This design was run with modified .lib files in place of the original ASAP7 PDK's. Gate delays, capacitances and power were changed (see the excerpt below), so these are not the results of the original ASAP7. The PDK's .lef, .gds and wire RC files are unchanged.

[src/rtl/receiver.sv]
// receiver: serial-to-parallel receive stage for the idle-high single-wire link.
// Frame: start(0), even parity, 7 data bits LSB first, stop(1); each bit is
// CLKS_PER_BIT clocks. The line is synchronised, each bit is sampled at its
// centre, and the word is presented with a one-cycle valid strobe plus flags.
//
// state     | meaning
// ----------+-----------------------------------------------------------
// IDLE      | line idle, waiting for rx_s low
// START     | half a bit in, confirm start bit or reject as false start
// PARITY    | one bit later, capture parity bit
// DATA      | capture data bits 0..6 at bit centres
// STOP      | capture stop bit, publish word and error flags
// WAIT_IDLE | stop bit was low, hold until the line returns high
module receiver #(
    parameter int CLKS_PER_BIT = 87
) (
    input  logic       clk,
    input  logic       rst_n,
    input  logic       rx,
    output logic [6:0] data_out,
    output logic       out_valid,
    output logic       parity_err,
    output logic       frame_err,
    output logic       busy
);

    typedef enum logic [2:0] {
        IDLE,
        START,
        PARITY,
        DATA,
        STOP,
        WAIT_IDLE
    } state_t;

    // Counter terminal values: the start check lands half a bit after the
    // first low sample, every later sample exactly one bit after the previous.
    localparam logic [7:0] HALF_TC = 8'(CLKS_PER_BIT / 2 - 1);
    localparam logic [7:0] BIT_TC  = 8'(CLKS_PER_BIT - 1);

    logic       rx_meta;
    logic       rx_s;
    state_t     state;
    logic [7:0] clk_count;
    logic [3:0] bit_idx;
    logic [6:0] shift_reg;
    logic       parity_bit;

    // Two-flop synchroniser; resets to the idle-high line level.
    always_ff @(posedge clk or negedge rst_n) begin
        if (!rst_n) begin
            rx_meta <= 1'b1;
            rx_s    <= 1'b1;
        end else begin
            rx_meta <= rx;
            rx_s    <= rx_meta;
        end
    end

    // Receive FSM with bit timer, data capture and registered outputs.
    always_ff @(posedge clk or negedge rst_n) begin
        if (!rst_n) begin
            state      <= IDLE;
            clk_count  <= 8'd0;
            bit_idx    <= 4'd0;
            shift_reg  <= 7'd0;
            parity_bit <= 1'b0;
            data_out   <= 7'd0;
            out_valid  <= 1'b0;
            parity_err <= 1'b0;
            frame_err  <= 1'b0;
            busy       <= 1'b0;
        end else begin
            out_valid <= 1'b0;
            case (state)
                IDLE: begin
                    clk_count <= 8'd0;
                    if (!rx_s) begin
                        state <= START;
                        busy  <= 1'b1;
                    end
                end
                START: begin
                    if (clk_count == HALF_TC) begin
                        clk_count <= 8'd0;
                        if (rx_s) begin
                            // Low pulse did not last to mid-bit: ignore it.
                            state <= IDLE;
                            busy  <= 1'b0;
                        end else begin
                            state <= PARITY;
                        end
                    end else begin
                        clk_count <= clk_count + 8'd1;
                    end
                end
                PARITY: begin
                    if (clk_count == BIT_TC) begin
                        clk_count  <= 8'd0;
                        parity_bit <= rx_s;
                        bit_idx    <= 4'd0;
                        state      <= DATA;
                    end else begin
                        clk_count <= clk_count + 8'd1;
                    end
                end
                DATA: begin
                    if (clk_count == BIT_TC) begin
                        clk_count            <= 8'd0;
                        shift_reg[bit_idx[2:0]] <= rx_s;
                        if (bit_idx == 4'd6) begin
                            state <= STOP;
                        end else begin
                            bit_idx <= bit_idx + 4'd1;
                        end
                    end else begin
                        clk_count <= clk_count + 8'd1;
                    end
                end
                STOP: begin
                    if (clk_count == BIT_TC) begin
                        clk_count  <= 8'd0;
                        out_valid  <= 1'b1;
                        data_out   <= shift_reg;
                        parity_err <= parity_bit ^ (^shift_reg);
                        frame_err  <= ~rx_s;
                        if (rx_s) begin
                            state <= IDLE;
                            busy  <= 1'b0;
                        end else begin
                            // A low stop bit means break or stuck line; do not
                            // let the still-low line start a new frame.
                            state <= WAIT_IDLE;
                        end
                    end else begin
                        clk_count <= clk_count + 8'd1;
                    end
                end
                WAIT_IDLE: begin
                    clk_count <= 8'd0;
                    if (rx_s) begin
                        state <= IDLE;
                        busy  <= 1'b0;
                    end
                end
                default: begin
                    state     <= IDLE;
                    clk_count <= 8'd0;
                    busy      <= 1'b0;
                end
            endcase
        end
    end

endmodule

[config.mk]
export PLATFORM = asap7
export DESIGN_NAME = receiver
export DESIGN_NICKNAME = d
export VERILOG_FILES = /design/src/rtl/receiver.sv
export SDC_FILE = /design/constraint.sdc
export NUM_CORES = 1
export LEC_CHECK = 0
export BC_NLDM_LIB_FILES = /design/modified/asap7sc7p5t_AO_RVT_FF_nldm_211120.lib /design/modified/asap7sc7p5t_INVBUF_RVT_FF_nldm_220122.lib /design/modified/asap7sc7p5t_OA_RVT_FF_nldm_211120.lib /design/modified/asap7sc7p5t_SIMPLE_RVT_FF_nldm_211120.lib /design/modified/asap7sc7p5t_SEQ_RVT_FF_nldm_220123.lib
export BUFFER_PORTS_ARGS = -buffer_cell BUFx2_ASAP7_75t_R
export CAP_MARGIN = 25
export CORE_MARGIN = 3
export CORE_UTILIZATION = 54
export CORNER = BC
export CTS_BUF_LIST = BUFx4_ASAP7_75t_R BUFx8_ASAP7_75t_R BUFx16f_ASAP7_75t_R
export DETAILED_ROUTE_END_ITERATION = 12
export GPL_TIMING_DRIVEN = 0
export PLACE_DENSITY = 0.77
export RECOVER_POWER = 100
export REMOVE_ABC_BUFFERS = 1
export SLEW_MARGIN = 20
export SYNTH_ARGS = -nofsm -noshare
export SYNTH_HDL_FRONTEND = slang
export SYNTH_SLANG_ARGS = --single-unit
[constraint.sdc]
# times in ps, capacitances in fF
create_clock -name clk -period 220 [get_ports clk]
set_input_delay 44 -clock clk [delete_from_list [all_inputs] [get_ports clk]]
set_output_delay 44 -clock clk [all_outputs]
set_load 5 [all_outputs]
[asap7_excerpts/config.mk]
# From asap7/config.mk (excerpt)
# A value set with ?= is a default, which the design's own settings replace.
export DONT_USE_CELLS          = *x1p*_ASAP7* *xp*_ASAP7*
export DONT_USE_CELLS          += SDF* ICG*
export IO_PLACER_H             ?= M4
export IO_PLACER_V             ?= M5
export MIN_ROUTING_LAYER       ?= M2
export MIN_CLK_ROUTING_LAYER   ?= M4
export MAX_ROUTING_LAYER       ?= M7
[asap7_excerpts/tech.lef]
# From asap7/lef/asap7_tech_1x_201209.lef (excerpt)
LAYER M1
  TYPE ROUTING ;
  DIRECTION VERTICAL ;
  PITCH 0.036 ;
  WIDTH 0.018 ;
END M1
LAYER M2
  TYPE ROUTING ;
  DIRECTION HORIZONTAL ;
  WIDTH 0.018 ;
  PITCH 0.045 0.036 ;
END M2
LAYER M3
  TYPE ROUTING ;
  DIRECTION VERTICAL ;
  PITCH 0.036 ;
  WIDTH 0.018 ;
END M3
LAYER M4
  TYPE ROUTING ;
  DIRECTION HORIZONTAL ;
  PITCH 0.048 ;
  WIDTH 0.024 ;
END M4
LAYER M5
  TYPE ROUTING ;
  DIRECTION VERTICAL ;
  PITCH 0.048 ;
  WIDTH 0.024 ;
END M5
LAYER M6
  TYPE ROUTING ;
  DIRECTION HORIZONTAL ;
  PITCH 0.064 ;
  WIDTH 0.032 ;
END M6
LAYER M7
  TYPE ROUTING ;
  DIRECTION VERTICAL ;
  PITCH 0.064 ;
  WIDTH 0.032 ;
  TYPE ROUTING ;
  DIRECTION VERTICAL ;
END M7
# From asap7/lef/asap7sc7p5t_28_R_1x_220121a.lef (excerpt)
SITE asap7sc7p5t
  CLASS CORE ;
  SIZE 0.054 BY 0.270 ;
END asap7sc7p5t
[asap7_excerpts/setRC.tcl]
# From asap7/setRC.tcl (excerpt)
# Resistance in kohm and capacitance in fF, per um of wire. Final timing uses extracted values instead.
set_layer_rc -layer M2 -resistance 4.62311E-02 -capacitance 1.84542E-01
set_layer_rc -layer M3 -resistance 3.63251E-02 -capacitance 1.53955E-01
set_layer_rc -layer M4 -resistance 2.03083E-02 -capacitance 1.89434E-01
set_layer_rc -layer M5 -resistance 1.93005E-02 -capacitance 1.71593E-01
set_layer_rc -layer M6 -resistance 1.18619E-02 -capacitance 1.76146E-01
set_layer_rc -layer M7 -resistance 1.25311E-02 -capacitance 1.47030E-01
set_wire_rc -signal -resistance 3.23151E-02 -capacitance 1.73323E-01
set_wire_rc -clock -resistance 5.13971E-02 -capacitance 1.44549E-01
[asap7_excerpts/modified/cells.lib]
/* modified .lib (not the original values) */
/* Excerpt of the modified library that the flow read. Cells: for some kinds of gate, the type with
   the most total area after synthesis of run 1. It also covers part of the worst setup path after
   synthesis of run 1. Delay tables are given for some arcs of that path, cut to the rows and
   columns near its slews and loads. Where several tables fit an arc's edges, the slowest sets its
   delay; tables that set no delay on this path are left out. The other tables are samples, cut to
   their first index points. All files have the units and conditions of the first. Other cells,
   attributes and tables are omitted. */
/* /design/modified/asap7sc7p5t_AO_RVT_FF_nldm_211120.lib (modified) */
library (asap7sc7p5t_AO_RVT_FF_nldm_211120) {
  delay_model : table_lookup;
  capacitive_load_unit (1,ff);
  leakage_power_unit : "1pW";
  time_unit : "1ps";
  voltage_unit : "1V";
  input_threshold_pct_fall : 50;
  input_threshold_pct_rise : 50;
  nom_voltage : 0.77;
  output_threshold_pct_fall : 50;
  output_threshold_pct_rise : 50;
  slew_lower_threshold_pct_fall : 10;
  slew_lower_threshold_pct_rise : 10;
  slew_upper_threshold_pct_fall : 90;
  slew_upper_threshold_pct_rise : 90;
  lu_table_template (delay_template_7x7_x1) {
    variable_1 : input_net_transition;
    variable_2 : total_output_net_capacitance;
  }
  cell (AO21x1_ASAP7_75t_R) {
    area : 0.08748;
    leakage_power () {
      value : 53.3098;
    }
    pin (Y) {
      direction : output;
      function : "(A1 * A2) + (B)";
      timing () {
        related_pin : "A1";
        timing_sense : positive_unate;
        timing_type : combinational;
        cell_rise (delay_template_7x7_x1) {
          index_1 ("5, 10, 20");
          index_2 ("0.72, 1.44, 2.88");
          values ( \
            "8.85996, 10.4944, 13.422", \
            "9.49082, 11.128, 14.0517", \
            "10.5353, 12.2024, 15.1572" \
          );
        }
      }
    }
    pin (A1) {
      direction : input;
      capacitance : 0.589008;
    }
    pin (A2) {
      direction : input;
      capacitance : 0.602464;
    }
    pin (B) {
      direction : input;
      capacitance : 0.60274;
    }
  }
}
/* /design/modified/asap7sc7p5t_INVBUF_RVT_FF_nldm_220122.lib (modified) */
library (asap7sc7p5t_INVBUF_RVT_FF_nldm_211120) {
  lu_table_template (delay_template_7x7_x1) {
    variable_1 : input_net_transition;
    variable_2 : total_output_net_capacitance;
  }
  cell (BUFx2_ASAP7_75t_R) {
    area : 0.0729;
    leakage_power () {
      value : 40.0102;
    }
    pin (Y) {
      direction : output;
      function : "A";
      timing () {
        related_pin : "A";
        timing_sense : positive_unate;
        timing_type : combinational;
        cell_rise (delay_template_7x7_x1) {
          index_1 ("5, 10");
          index_2 ("1.44, 2.88");
          values ( \
            "9.36809, 11.0564", \
            "10.4938, 12.1778" \
          );
        }
      }
    }
    pin (A) {
      direction : input;
      capacitance : 0.530879;
    }
  }
  cell (INVx1_ASAP7_75t_R) {
    area : 0.04374;
    leakage_power () {
      value : 24.7883;
    }
    pin (Y) {
      direction : output;
      function : "!A";
      timing () {
        related_pin : "A";
        timing_sense : negative_unate;
        timing_type : combinational;
        cell_rise (delay_template_7x7_x1) {
          index_1 ("5, 10, 20");
          index_2 ("0.72, 1.44, 2.88");
          values ( \
            "6.69248, 9.2372, 14.2202", \
            "8.59699, 11.4041, 16.3647", \
            "11.2922, 15.021, 20.8966" \
          );
        }
      }
    }
    pin (A) {
      direction : input;
      capacitance : 0.581159;
    }
  }
}
/* /design/modified/asap7sc7p5t_OA_RVT_FF_nldm_211120.lib (modified) */
library (asap7sc7p5t_OA_RVT_FF_nldm_211120) {
  lu_table_template (delay_template_7x7_x1) {
    variable_1 : input_net_transition;
    variable_2 : total_output_net_capacitance;
  }
  power_lut_template (power_template_7x7_x1) {
    variable_1 : input_transition_time;
    variable_2 : total_output_net_capacitance;
  }
  cell (OA21x2_ASAP7_75t_R) {
    area : 0.10206;
    leakage_power () {
      value : 112.473;
    }
    pin (Y) {
      direction : output;
      function : "(A1 * B) + (A2 * B)";
      timing () {
        related_pin : "B";
        timing_sense : positive_unate;
        timing_type : combinational;
        when : "(A1 * !A2)";
        cell_rise (delay_template_7x7_x1) {
          index_1 ("5, 10, 20");
          index_2 ("1.44, 2.88, 5.76");
          values ( \
            "20.7624, 24.0275, 29.6323", \
            "21.9375, 25.2006, 30.8058", \
            "24.2324, 27.4909, 33.1005" \
          );
        }
      }
      internal_power () {
        related_pin : "B";
        when : "(!A1 * A2)";
        rise_power (power_template_7x7_x1) {
          index_1 ("5, 10");
          index_2 ("1.44, 2.88, 5.76");
          values ( \
            "0.187935, 0.196632, 0.206324", \
            "0.182828, 0.190948, 0.201155" \
          );
        }
      }
    }
    pin (A1) {
      direction : input;
      capacitance : 0.550338;
    }
    pin (A2) {
      direction : input;
      capacitance : 0.577156;
    }
    pin (B) {
      direction : input;
      capacitance : 0.566326;
    }
  }
}
/* /design/modified/asap7sc7p5t_SIMPLE_RVT_FF_nldm_211120.lib (modified) */
library (asap7sc7p5t_SIMPLE_RVT_FF_nldm_250407) {
  lu_table_template (delay_template_7x7) {
    variable_1 : input_net_transition;
    variable_2 : total_output_net_capacitance;
  }
  power_lut_template (power_template_7x7) {
    variable_1 : input_transition_time;
    variable_2 : total_output_net_capacitance;
  }
  cell (AND3x1_ASAP7_75t_R) {
    area : 0.08748;
    cell_leakage_power : 58.6789;
    leakage_power () {
      value : 58.6789;
    }
    pin (Y) {
      direction : output;
      function : "(A * B * C)";
      timing () {
        related_pin : "A";
        timing_sense : positive_unate;
        timing_type : combinational;
        cell_rise (delay_template_7x7) {
          index_1 ("5, 10, 20");
          index_2 ("0.72, 1.44");
          values ( \
            "15.5534, 18.0812", \
            "16.7933, 19.3071", \
            "19.2512, 21.7781" \
          );
        }
      }
    }
    pin (A) {
      direction : input;
      capacitance : 0.437726;
    }
    pin (B) {
      direction : input;
      capacitance : 0.410339;
    }
    pin (C) {
      direction : input;
      capacitance : 0.432429;
    }
  }
  cell (NAND2x1_ASAP7_75t_R) {
    area : 0.08748;
    cell_leakage_power : 52.5764;
    leakage_power () {
      value : 52.5764;
    }
    pin (Y) {
      direction : output;
      function : "(!A) + (!B)";
      timing () {
        related_pin : "A";
        timing_sense : negative_unate;
        timing_type : combinational;
        cell_rise (delay_template_7x7) {
          index_1 ("5, 10");
          index_2 ("0.72, 1.44");
          values ( \
            "9.22838, 11.6111", \
            "11.1788, 13.5758" \
          );
        }
      }
      internal_power () {
        related_pin : "B";
        rise_power (power_template_7x7) {
          index_1 ("5, 10");
          index_2 ("0.72, 1.44, 2.88");
          values ( \
            "0.230503, 0.252014, 0.271697", \
            "0.210232, 0.228896, 0.250604" \
          );
        }
      }
    }
    pin (A) {
      direction : input;
      capacitance : 0.744496;
    }
    pin (B) {
      direction : input;
      capacitance : 0.745579;
    }
  }
  cell (NOR2x1_ASAP7_75t_R) {
    area : 0.08748;
    cell_leakage_power : 27.9825;
    leakage_power () {
      value : 27.9825;
    }
    pin (Y) {
      direction : output;
      function : "(!A * !B)";
      timing () {
        related_pin : "A";
        timing_sense : negative_unate;
        timing_type : combinational;
        cell_rise (delay_template_7x7) {
          index_1 ("5, 10, 20");
          index_2 ("0.72, 1.44, 2.88");
          values ( \
            "8.30596, 10.6185, 15.1415", \
            "9.79789, 12.1842, 16.7298", \
            "11.72, 14.5651, 19.616" \
          );
        }
      }
    }
    pin (A) {
      direction : input;
      capacitance : 0.729925;
    }
    pin (B) {
      direction : input;
      capacitance : 0.739807;
    }
  }
  cell (OR2x2_ASAP7_75t_R) {
    area : 0.08748;
    pin (Y) {
      direction : output;
      function : "(A) + (B)";
      timing () {
        related_pin : "B";
        timing_sense : positive_unate;
        timing_type : combinational;
        cell_fall (delay_template_7x7) {
          index_1 ("10, 20, 40");
          index_2 ("1.44, 2.88");
          values ( \
            "24.0934, 27.4275", \
            "28.2131, 31.5286", \
            "34.4839, 37.9203" \
          );
        }
      }
    }
    pin (A) {
      direction : input;
      capacitance : 0.516707;
    }
    pin (B) {
      direction : input;
      capacitance : 0.514838;
    }
  }
  cell (OR3x1_ASAP7_75t_R) {
    area : 0.08748;
    cell_leakage_power : 41.4998;
    leakage_power () {
      value : 41.4998;
    }
    pin (Y) {
      direction : output;
      function : "(A) + (B) + (C)";
      timing () {
        related_pin : "A";
        timing_sense : positive_unate;
        timing_type : combinational;
        cell_fall (delay_template_7x7) {
          index_1 ("10, 20, 40, 80");
          index_2 ("1.44, 2.88");
          values ( \
            "29.6281, 35.4212", \
            "33.4991, 39.2924", \
            "39.6746, 45.6171", \
            "48.7541, 54.7389" \
          );
        }
      }
      timing () {
        related_pin : "C";
        timing_sense : positive_unate;
        timing_type : combinational;
        cell_fall (delay_template_7x7) {
          index_1 ("10, 20, 40");
          index_2 ("0.72, 1.44, 2.88");
          values ( \
            "28.0602, 31.5501, 37.3412", \
            "30.3759, 33.8497, 39.6436", \
            "33.8454, 37.4339, 43.395" \
          );
        }
      }
    }
    pin (A) {
      direction : input;
      capacitance : 0.588326;
    }
    pin (B) {
      direction : input;
      capacitance : 0.551868;
    }
    pin (C) {
      direction : input;
      capacitance : 0.581641;
    }
  }
  cell (TIEHIx1_ASAP7_75t_R) {
    area : 0.04374;
    cell_leakage_power : 0.864846;
    leakage_power () {
      value : 0.864846;
    }
    pin (H) {
      direction : output;
      function : "1";
    }
  }
  cell (XNOR2x2_ASAP7_75t_R) {
    area : 0.16038;
    cell_leakage_power : 138.929;
    leakage_power () {
      value : 138.929;
    }
    pin (Y) {
      direction : output;
      function : "(A * B) + (!A * !B)";
    }
    pin (A) {
      direction : input;
      capacitance : 0.974016;
    }
    pin (B) {
      direction : input;
      capacitance : 0.912906;
    }
  }
  cell (XOR2x2_ASAP7_75t_R) {
    area : 0.16038;
    pin (Y) {
      direction : output;
      function : "(A * !B) + (!A * B)";
      timing () {
        related_pin : "B";
        timing_sense : non_unate;
        timing_type : combinational;
        cell_rise (delay_template_7x7) {
          index_1 ("5, 10, 20, 40");
          index_2 ("1.44, 2.88, 5.76");
          values ( \
            "25.8944, 28.7482, 33.6318", \
            "27.6774, 30.5394, 35.4107", \
            "30.904, 33.7635, 38.6373", \
            "35.7314, 38.5782, 43.4457" \
          );
        }
      }
    }
    pin (A) {
      direction : input;
      capacitance : 0.896243;
    }
    pin (B) {
      direction : input;
      capacitance : 0.973566;
    }
  }
}
/* /design/modified/asap7sc7p5t_SEQ_RVT_FF_nldm_220123.lib (modified) */
library (asap7sc7p5t_SEQ_RVT_FF_nldm_220123) {
  lu_table_template (delay_template_7x7) {
    variable_1 : input_net_transition;
    variable_2 : total_output_net_capacitance;
  }
  power_lut_template (passive_power_template_7x1) {
    variable_1 : input_transition_time;
  }
  cell (DFFASRHQNx1_ASAP7_75t_R) {
    area : 0.37908;
    leakage_power () {
      value : 102.962;
    }
    pin (QN) {
      direction : output;
      function : "IQN";
      timing () {
        related_pin : "CLK";
        timing_sense : non_unate;
        timing_type : rising_edge;
        cell_fall (delay_template_7x7) {
          index_1 ("5, 10");
          index_2 ("1.44, 2.88, 5.76, 11.52");
          values ( \
            "42.0583, 48.6269, 58.6455, 74.8027", \
            "43.657, 50.2263, 60.2419, 76.3985" \
          );
        }
      }
    }
    pin (CLK) {
      direction : input;
      capacitance : 0.447805;
      internal_power () {
        when : "(!D * !RESETN * !SETN * !QN)";
        rise_power (passive_power_template_7x1) {
          index_1 ("5, 10");
          values ( \
            "0.224115, 0.220872" \
          );
        }
      }
    }
    pin (D) {
      direction : input;
      capacitance : 0.554852;
    }
    pin (RESETN) {
      direction : input;
      capacitance : 0.714589;
    }
    pin (SETN) {
      direction : input;
      capacitance : 1.03637;
    }
    ff (IQN,IQNN) {
      clear : "!SETN";
      clocked_on : "CLK";
      next_state : "!D";
      preset : "!RESETN";
    }
  }
}
Results with the modified .lib:
; ---- Cells and area after synthesis of run 1, for the excerpt's cell types
[synth_cell_usage]
columns = cell_type, n, total_area_um2
row1 = DFFASRHQNx1, 36, 13.647
row2 = NAND2x1, 23, 2.012
row3 = OA21x2, 16, 1.633
row4 = INVx1, 31, 1.356
row5 = AO21x1, 13, 1.137
row6 = AND3x1, 11, 0.962
row7 = XNOR2x2, 6, 0.962
row8 = OR3x1, 10, 0.875
row9 = BUFx2, 10, 0.729
row10 = NOR2x1, 8, 0.700
row11 = XOR2x2, 3, 0.481
row12 = OR2x2, 4, 0.350
row13 = TIEHIx1, 1, 0.044
row14 = other types (10), 36, 3.922
row15 = total, 208, 28.810

; ---- Slew, load and delay along the worst setup path after synthesis of run 1
; OpenSTA, ideal clock, no wires.
[synth_launch]
kind = reg-to-reg
launch_clock_arrival_ps = 0.0
[synth_path_arcs]
columns = cell_type, pins, edge_in_out, input_transition_ps, fanout, load_cap_fF, arc_delay_ps, t_out_ps
row1 = DFFASRHQNx1, CLK->QN, rise->fall, 0.0, 6, 4.47, 52.6, 52.6
row2 = OR3x1, A->Y, fall->fall, 35.8, 4, 2.24, 41.7, 94.2
row3 = OR2x2, B->Y, fall->fall, 22.5, 3, 1.73, 29.7, 123.9
row4 = OR3x1, C->Y, fall->fall, 12.4, 3, 1.66, 33.0, 156.9
row5 = OR2x2, B->Y, fall->fall, 18.4, 2, 1.37, 27.4, 184.3
row6 = XOR2x2, B->Y, fall->rise, 11.2, 1, 0.57, 26.3, 210.6
row7 = OA21x2, B->Y, rise->rise, 7.2, 1, 0.55, 19.3, 229.9
[synth_path_end]
arrival_ps = 229.9
t_required_ps = 204.6
setup_slack_ps = -25.3

Results with the modified .lib:
==> results.yml, run 1 <==
status:
  outcome: "complete, but fails checks"
  violations: "setup timing"
worst_setup_path:
  reg2reg_slack_ps: -9
  cp_max_fo: 3
  regToRegStartpoint: "clk_count[2]"
  slowest_delay_ps: 45
  cp_num_buf_inv: 0
  cp_slowest_cell: "DFFASRHQNx1"
  worstSetupPathType: "flip-flop to flip-flop"
  crit_family: "simple AND/OR/NAND/NOR gates"
  worstSetupStartpointType: "flip-flop"
  required_ps: 236
  reg2reg_to: "clk_count[7]"
  cp-end-kind: "flip-flop"
  arrival_ps: 245
  path_cells: "OR3x1 -> OR2x2 -> OR3x1 -> OR2x2 -> XOR2x2 -> OA21x2"
  worst_r2r_path_depth: 6
yosys:
  yosysUniqueCellTypes: 23
  synth-seq-cells: 36
  netlist_area_um2: 28.8
  yosysMostFrequentCell: "DFFASRHQNx1"
  yosysSeqAreaShare_pct: 47.4
  ys.flop_type: "DFFASRHQNx1"
  yosys.area.top_type_share_pct: 47.4
  yosysWarningCount: 1
  yosysTopAreaCell: "DFFASRHQNx1"
  synth_area_leaders: "DFFASRHQNx1 47%, NAND2x1 7.0%, OA21x2 5.7%"
  async_reset_ff_share_pct: 100
  synth_cells: 208
  syn_avg_cell_area_um2: 0.139
  ys_top_cells_by_count: "36 x DFFASRHQNx1, 31 x INVx1, 23 x NAND2x1"
place:
  place_hpwl_um: 361
  gp_congestion: 0.512
  port_buffers: 13
  placedInstanceArea_um2: 32.1
power:
  total_leakage_power_nw: 12.4
  p_total_mw: 0.451
  peakVddDrop_uv: 2590
  p_per_area_mw_per_mm2: 13200
floorplanning:
  io_pins: 14
  start_util_pct: 56.7
  fp.dieW_um: 13.3
  dieArea_um2: 177
  die_h_um: 13.3
  fp-row-count: 26
  core_area_um2: 50.8
worst_hold_path:
  min_path_type: "primary input to flip-flop"
  min_from: "rx"
  min_path_cells: 1
  holdPathEnd: "rx_meta"
job:
  max_cap_violations: 0
layout:
  diodes: 0
  fin_util_pct: 67.3
  drive_above_1_share_pct: 27.6
  nFillCells: 296
  design_area_um2: 34.2
  nets: 270
  largest_reg_flops: 8
  area_growth_pct: 18.6
sta:
  slew_violations: 0
  worstMarginPinSlew_ps: 88.1
  rsz0062_at_grt: "true"
  period_share_pct: 104
  hold_violations: 0
  fin_ws_ps: -8.90
  finalCriticalPeriod_ps: 229
  setup_viol: 1
  relSlewSlack_pct: 72.5
  skew_ps: 1.70
  setup_tns_ps: -8.90
  max_freq_mhz: 4370
cts:
  clock-sinks: 36
  clkTransAtPathRegs_ps: 11
  cts_buffers: 5
  cts_hold_buf: 0
  root_buffer: "BUFx4"
  cts-htree-levels: 2
  clk_latency_ps: 29
  cts_tree: "built"
  cts_buffer_depth: 2
global_route:
  grt_overflow: 0
  grt_max_degree: 37
  grt_usage_pct: 3.43
  grt_pass1_vias: 1728
  grt_pass1_wl_um: 804
routing:
  drt-total-wl_um: 501
  antenna_left: 0
  vias: 1961
  drtPass1Iterations: 4
  drt_iter0_drc: 23
  wl_per_cell_um: 1.57
  vias_per_cell: 6.13
  drc: 0
-- cell type report --
| class | instances | area, um^2 | share of cell area (%) |
|---|---|---|---|
| tie cells | 36 | 1.57 | 4.61 |
| repair buffers | 27 | 2.14 | 6.27 |
| inverters | 31 | 1.37 | 4.01 |
| multi-input cells | 130 | 13.0 | 38.1 |
| well taps | 52 | 1.52 | 4.44 |
| flip-flops and latches | 36 | 13.6 | 39.9 |
| clock buffers | 8 | 0.889 | 2.60 |
-- power by group --
part           switching [mW]  total (mW)  internal [mW]
Sequential            0.00753       0.122          0.114
Combinational          0.0733       0.145         0.0712
Clock                  0.0714       0.185          0.113
Total                   0.152       0.451          0.299
-- repair_timing --
| item | CTS | global route |
|---|---|---|
| gates resized for setup | 1 | 0 |
| pin swaps | 5 | 3 |
| setup endpoints to repair | 10 | 8 |
| gates cloned | 0 | 0 |
| setup buffers | 6 | 8 |
-- cells in the final DEF (no fill, tap or decap), types with 7 or more instances in the layout --
cell,n
NAND2x1,23
AND3x1,11
OR3x1,10
INVx1,30
DFFASRHQNx1,36
AND5x1,7
NOR2x1,8
BUFx2,15
BUFx3,12
AO21x1,13
OA21x2,16
AND2x2,8
BUFx4,7
TIEHIx1,36
-- how the worst max path moves through the flow --
stage / startpoint / to / slack, ps / cells past startpoint
after global placement: clk_count[1] / clk_count[7] / -36 / 6
after global routing: clk_count[2] / clk_count[7] / -13 / 6
after floorplan: clk_count[1] / clk_count[7] / -25 / 6
final: clk_count[2] / clk_count[7] / -9 / 6
after CTS: clk_count[2] / clk_count[7] / -8 / 6
after detailed placement: clk_count[1] / clk_count[7] / -39 / 6
-- metrics by stage --
step	worst slack, ps	hold slack [ps]	instances
after floorplan	-25.3	17.2	233
after global placement	-35.9	33.6	298
after detailed placement	-38.7	34.5	298
after CTS	-7.88	9.73	312
after global routing	-13.3	8.91	320
final	-8.90	10.3	320
-- logic make-up after synthesis --
group	after synthesis	synth area share [%]
xor+xnor	9	5.01
flops	36	47.4
simple gates	78	24.7
compound gates	43	15.5
buf+inv	41	7.24
other cells	1	0.152
-- layer usage --
layer | wire length [um] | track usage (%)
M3 | 253 | 6.78
M7 | 0 | 0
M2 | 201 | 7.42
M4 | 35 | 1.44
M6 | 0 | 0
M5 | 10 | 0.991
Note: power is estimated with default switching activity, not from simulation.
==> run 2, diff against run 1 <==
--- a/config.mk
+++ b/config.mk
@@ -11,7 +11,6 @@
 export CORE_MARGIN = 3
 export CORE_UTILIZATION = 54
 export CORNER = BC
-export CTS_BUF_LIST = BUFx4_ASAP7_75t_R BUFx8_ASAP7_75t_R BUFx16f_ASAP7_75t_R
 export DETAILED_ROUTE_END_ITERATION = 12
 export GPL_TIMING_DRIVEN = 0
 export PLACE_DENSITY = 0.77
Results with the modified .lib:
==> results.yml, run 2 (synthesis gave the netlist of run 1 again) <==
cts:
  cts_buffer_depth: 2
  cts_buffers: 5
  cts-htree-levels: 2
  root_buffer: "BUFx2"
  cts_hold_buf: 0
  cts_resized: 0
  clkTransAtPathRegs_ps: 16
  clock-sinks: 36
  clk_latency_ps: 26
  cts_tree: "built"
routing:
  dr_wl_m3_um: 247
  vias_per_cell: 6.07
  wl_per_cell_um: 1.55
  wl_m2_um: 199
  topRoutingLayerUsed: "M5"
  drt-total-wl_um: 493
  drc: 0
  drt_iter0_drc: 26
  antenna_left: 0
  drtPass1Iterations: 4
  vias: 1936
  m4WireLength_um: 35
worst_setup_path:
  cp-end-kind: "flip-flop"
  reg2reg_slack_ps: -9
  arrival_ps: 243
  cp_max_fo: 3
  worstSetupPathType: "flip-flop to flip-flop"
  required_ps: 234
  regToRegStartpoint: "clk_count[2]"
  worstSetupStartpointType: "flip-flop"
  worst_r2r_path_depth: 6
  reg2reg_to: "clk_count[7]"
layout:
  area.sequential_um2: 13.6
  mostFrequentLayoutCells: "36 x DFFASRHQNx1, 36 x TIEHIx1, 31 x INVx1, 23 x NAND2x1, 22 x BUFx2"
  nets: 269
  nFillCells: 296
  fin_util_pct: 66.7
  area_growth_pct: 17.6
  instances_no_fill: 319
  largest_reg_flops: 8
  drive_above_1_share_pct: 27.0
  diodes: 0
  multi_input_area_um2: 13.0
worst_hold_path:
  min_path_type: "primary input to flip-flop"
  min_from: "rx"
  min_path_cells: 1
  holdPathEnd: "rx_meta"
global_route:
  grt_pass1_vias: 1736
  grt_pass1_wl_um: 808
  grt_max_degree: 37
  grt_usage_pct: 3.43
  grt_overflow: 0
place:
  place_hpwl_um: 361
  dp_cells: 298
  gp_congestion: 0.512
  port_buffers: 13
sta:
  skew_ps: 2.39
  finalCriticalPeriod_ps: 229
  hold_violations: 0
  worstMarginPinSlew_ps: 90.3
  max_freq_mhz: 4360
  period_share_pct: 104
  fin_ws_ps: -9.11
  relSlewSlack_pct: 71.8
  rsz0062_at_grt: "true"
  slew_violations: 0
  whs_ps: 11.8
  setup_viol: 1
power:
  peakVddDrop_uv: 2180
  p_total_mw: 0.400
  p_per_area_mw_per_mm2: 11800
  total_leakage_power_nw: 12.3
floorplanning:
  io_pins: 14
  start_util_pct: 56.7
  dieArea_um2: 177
  core_area_um2: 50.8
  fp.dieW_um: 13.3
  fp-row-count: 26
  die_h_um: 13.3
status:
  outcome: "complete, but fails checks"
  violations: "setup timing"
job:
  max_cap_violations: 0
==> run 2: cell count changes in the layout (fill, tap and decap cells not counted) <==
cell | previous run | this run
INVx2 | 1 | 0
BUFx3 | 12 | 11
BUFx2 | 15 | 22
INVx1 | 30 | 31
BUFx4 | 7 | 0
==> run 2: worst max path at each step <==
stage              endpoint  cells past startpoint  slack (ps)    startpoint
5_1_grt        clk_count[7]                      6         -14  clk_count[2]
4_1_cts        clk_count[7]                      6          -8  clk_count[2]
3_5_place_dp   clk_count[7]                      6         -39  clk_count[1]
2_1_floorplan  clk_count[7]                      6         -25  clk_count[1]
6_report       clk_count[7]                      6          -9  clk_count[2]
3_3_place_gp   clk_count[7]                      6         -36  clk_count[1]
==> run 2: area by class of cell <==
cell class / instances / area share, %
Multi-Input combinational cell: 130 / 38.5
Tie cell: 36 / 4.65
Timing Repair Buffer: 26 / 6.07
Sequential cell: 36 / 40.3
Clock buffer: 8 / 2.02
Inverter: 31 / 4.00
Tap cell: 52 / 4.48
==> run 2: critical path: stages, from the launching register on <==
cell and delay, ps:
DFFASRHQNx1 46, OR3x1 34, OR2x2 28, OR3x1 34, OR2x2 28, XOR2x2 26
OA21x2 20
==> run 2: routing by layer <==
layer	up-vias	track usage (%)
M2	1077	7.42
M7	-	0
M5	0	0.923
M6	0	0
M3	84	6.86
M4	8	1.44
M1	767	-
==> run 2: timing repair <==
item / CTS / global route
pin swaps: 5 / 3
setup buffers: 7 / 6
endpoints found under the setup margin: 10 / 7
==> run 2: through the flow <==
stage | TNS (ps) | setup WS (ps) | cell area (um^2)
floorplan | -25.3 | -25.3 | 29.6
global placement | -71.5 | -35.9 | 32.1
detailed placement | -79.0 | -38.7 | 32.1
CTS | -8.36 | -8.36 | 33.4
global route | -14.0 | -14.0 | 33.9
finish | -9.11 | -9.11 | 33.9
==> run 2: power by group <==
group | switching, mW | internal (mW) | total (mW)
registers | 0.00807 | 0.114 | 0.122
clock network | 0.0707 | 0.0740 | 0.145
logic | 0.0708 | 0.0627 | 0.133
total | 0.150 | 0.250 | 0.400
==> run 3, diff against run 2 <==
--- a/config.mk
+++ b/config.mk
@@ -14,7 +14,7 @@
 export DETAILED_ROUTE_END_ITERATION = 12
 export GPL_TIMING_DRIVEN = 0
 export PLACE_DENSITY = 0.77
-export RECOVER_POWER = 100
+export RECOVER_POWER = 50
 export REMOVE_ABC_BUFFERS = 1
 export SLEW_MARGIN = 20
 export SYNTH_ARGS = -nofsm -noshare
Results with the modified .lib:
==> results.yml, run 3 (synthesis gave the netlist of run 1 again) <==
status:
  outcome: "complete, but fails checks"
  violations: "setup timing"
power:
  p_per_area_mw_per_mm2: 11800
  peakVddDrop_uv: 2180
  p_total_mw: 0.400
  total_leakage_power_nw: 12.3
job:
  max_cap_violations: 0
floorplanning:
  dieArea_um2: 177
  fp-row-count: 26
  core_area_um2: 50.8
  fp.dieW_um: 13.3
  io_pins: 14
  start_util_pct: 56.7
  die_h_um: 13.3
worst_setup_path:
  crit_family: "simple AND/OR/NAND/NOR gates"
  regToRegStartpoint: "clk_count[2]"
  cp_slowest_cell: "DFFASRHQNx1"
  worst-path-stages: 6
  cp-end-kind: "flip-flop"
  endpoint: "clk_count[7]"
  cp_num_buf_inv: 0
  worstSetupStartpointType: "flip-flop"
  arrival_ps: 243
  worst_r2r_path_depth: 6
  reg2reg_to: "clk_count[7]"
  path_cells: "OR3x1 -> OR2x2 -> OR3x1 -> OR2x2 -> XOR2x2 -> OA21x2"
  cp_max_fo: 3
  required_ps: 234
  slowest_delay_ps: 46
  reg2reg_slack_ps: -9
  worstSetupPathType: "flip-flop to flip-flop"
  cp-startpoint: "clk_count[2]"
layout:
  drive_above_1_share_pct: 27.0
  largest_reg_flops: 8
  diodes: 0
  nets: 269
  area_growth_pct: 17.7
  mostFrequentLayoutCells: "36 x DFFASRHQNx1, 36 x TIEHIx1, 31 x INVx1, 23 x NAND2x1, 20 x BUFx2"
  nFillCells: 294
  design_area_um2: 33.9
global_route:
  grt_max_degree: 37
  grt_overflow: 0
  grt_pass1_wl_um: 808
  grt_usage_pct: 3.43
  grt_pass1_vias: 1736
place:
  placedInstanceArea_um2: 32.1
  gp_congestion: 0.512
  place_hpwl_um: 361
  port_buffers: 13
routing:
  vias_per_cell: 6.07
  drtPass1Iterations: 4
  wl_per_cell_um: 1.54
  antenna_left: 0
  vias: 1937
  drc: 0
  drt-total-wl_um: 492
  drt_iter0_drc: 26
cts:
  cts_buffer_depth: 2
  cts_buffers: 5
  clkTransAtPathRegs_ps: 16
  clk_latency_ps: 26
  root_buffer: "BUFx2"
  cts-htree-levels: 2
  cts_hold_buf: 0
  cts_tree: "built"
  clock-sinks: 36
sta:
  rsz0062_at_grt: "true"
  finalCriticalPeriod_ps: 229
  whs_ps: 11.9
  max_freq_mhz: 4370
  period_share_pct: 104
  worstMarginPinSlew_ps: 89.2
  slew_violations: 0
  fin_ws_ps: -9.07
  relSlewSlack_pct: 72.1
  skew_ps: 2.39
  hold_violations: 0
  setup_viol: 1
worst_hold_path:
  min_path_type: "primary input to flip-flop"
  min_path_cells: 1
-- run 3: cell count changes in the layout (fill, tap and decap cells not counted) --
| cell | delta |
|---|---|
| BUFx3 | +2 |
| BUFx2 | -2 |
-- run 3: where the power goes --
part	switching (mW)	internal, mW
sequential	0.00811	0.114
clock	0.0707	0.0740
combinational	0.0706	0.0634
total	0.149	0.251
-- run 3: metal layers --
metal / part of all wire [%] / global-route usage [%] / wire, um
M2: 40 / 7.42 / 198
M3: 50 / 6.86 / 246
M4: 7.3 / 1.44 / 36
M5: 2.0 / 0.923 / 10
M6: 0 / 0 / 0
M7: 0 / 0 / 0
-- run 3: area by class of cell --
type / instances / area [um^2] / area share, %
tie: 36 / 1.57 / 4.65
clock buffer: 8 / 0.685 / 2.02
timing repair buffer: 26 / 2.08 / 6.15
tap: 52 / 1.52 / 4.47
inverter: 31 / 1.36 / 4.00
multi-input combinational: 130 / 13.0 / 38.5
sequential: 36 / 13.6 / 40.3
-- run 3: worst min path at each step --
stage	to	start	slack (ps)
5_1_grt	rx_meta	rx	10
3_3_place_gp	rx_s	rx_meta	34
4_1_cts	rx_meta	rx	11
2_1_floorplan	rx_meta	rst_n	17
3_5_place_dp	rx_s	rx_meta	34
6_report	rx_meta	rx	12
-- run 3: what timing repair did --
item | 4_1_cts | 5_1_grt
endpoints found under the hold margin | 0 | 0
endpoints found under the setup margin | 10 | 7
pin swaps | 5 | 3
gates resized for setup | 0 | 0
setup buffers | 7 | 6
-- run 3: metrics by stage --
step | cells | setup slack, ps | utilization (%) | setup TNS, ps
6_report | 319 | -9.07 | 66.7 | -9.07
5_1_grt | 319 | -14.0 | 66.7 | -14.0
4_1_cts | 313 | -8.36 | 65.7 | -8.36
3_5_place_dp | 298 | -38.7 | 63.1 | -79.0
3_3_place_gp | 298 | -35.9 | 63.1 | -71.5
2_1_floorplan | 233 | -25.3 | - | -25.3
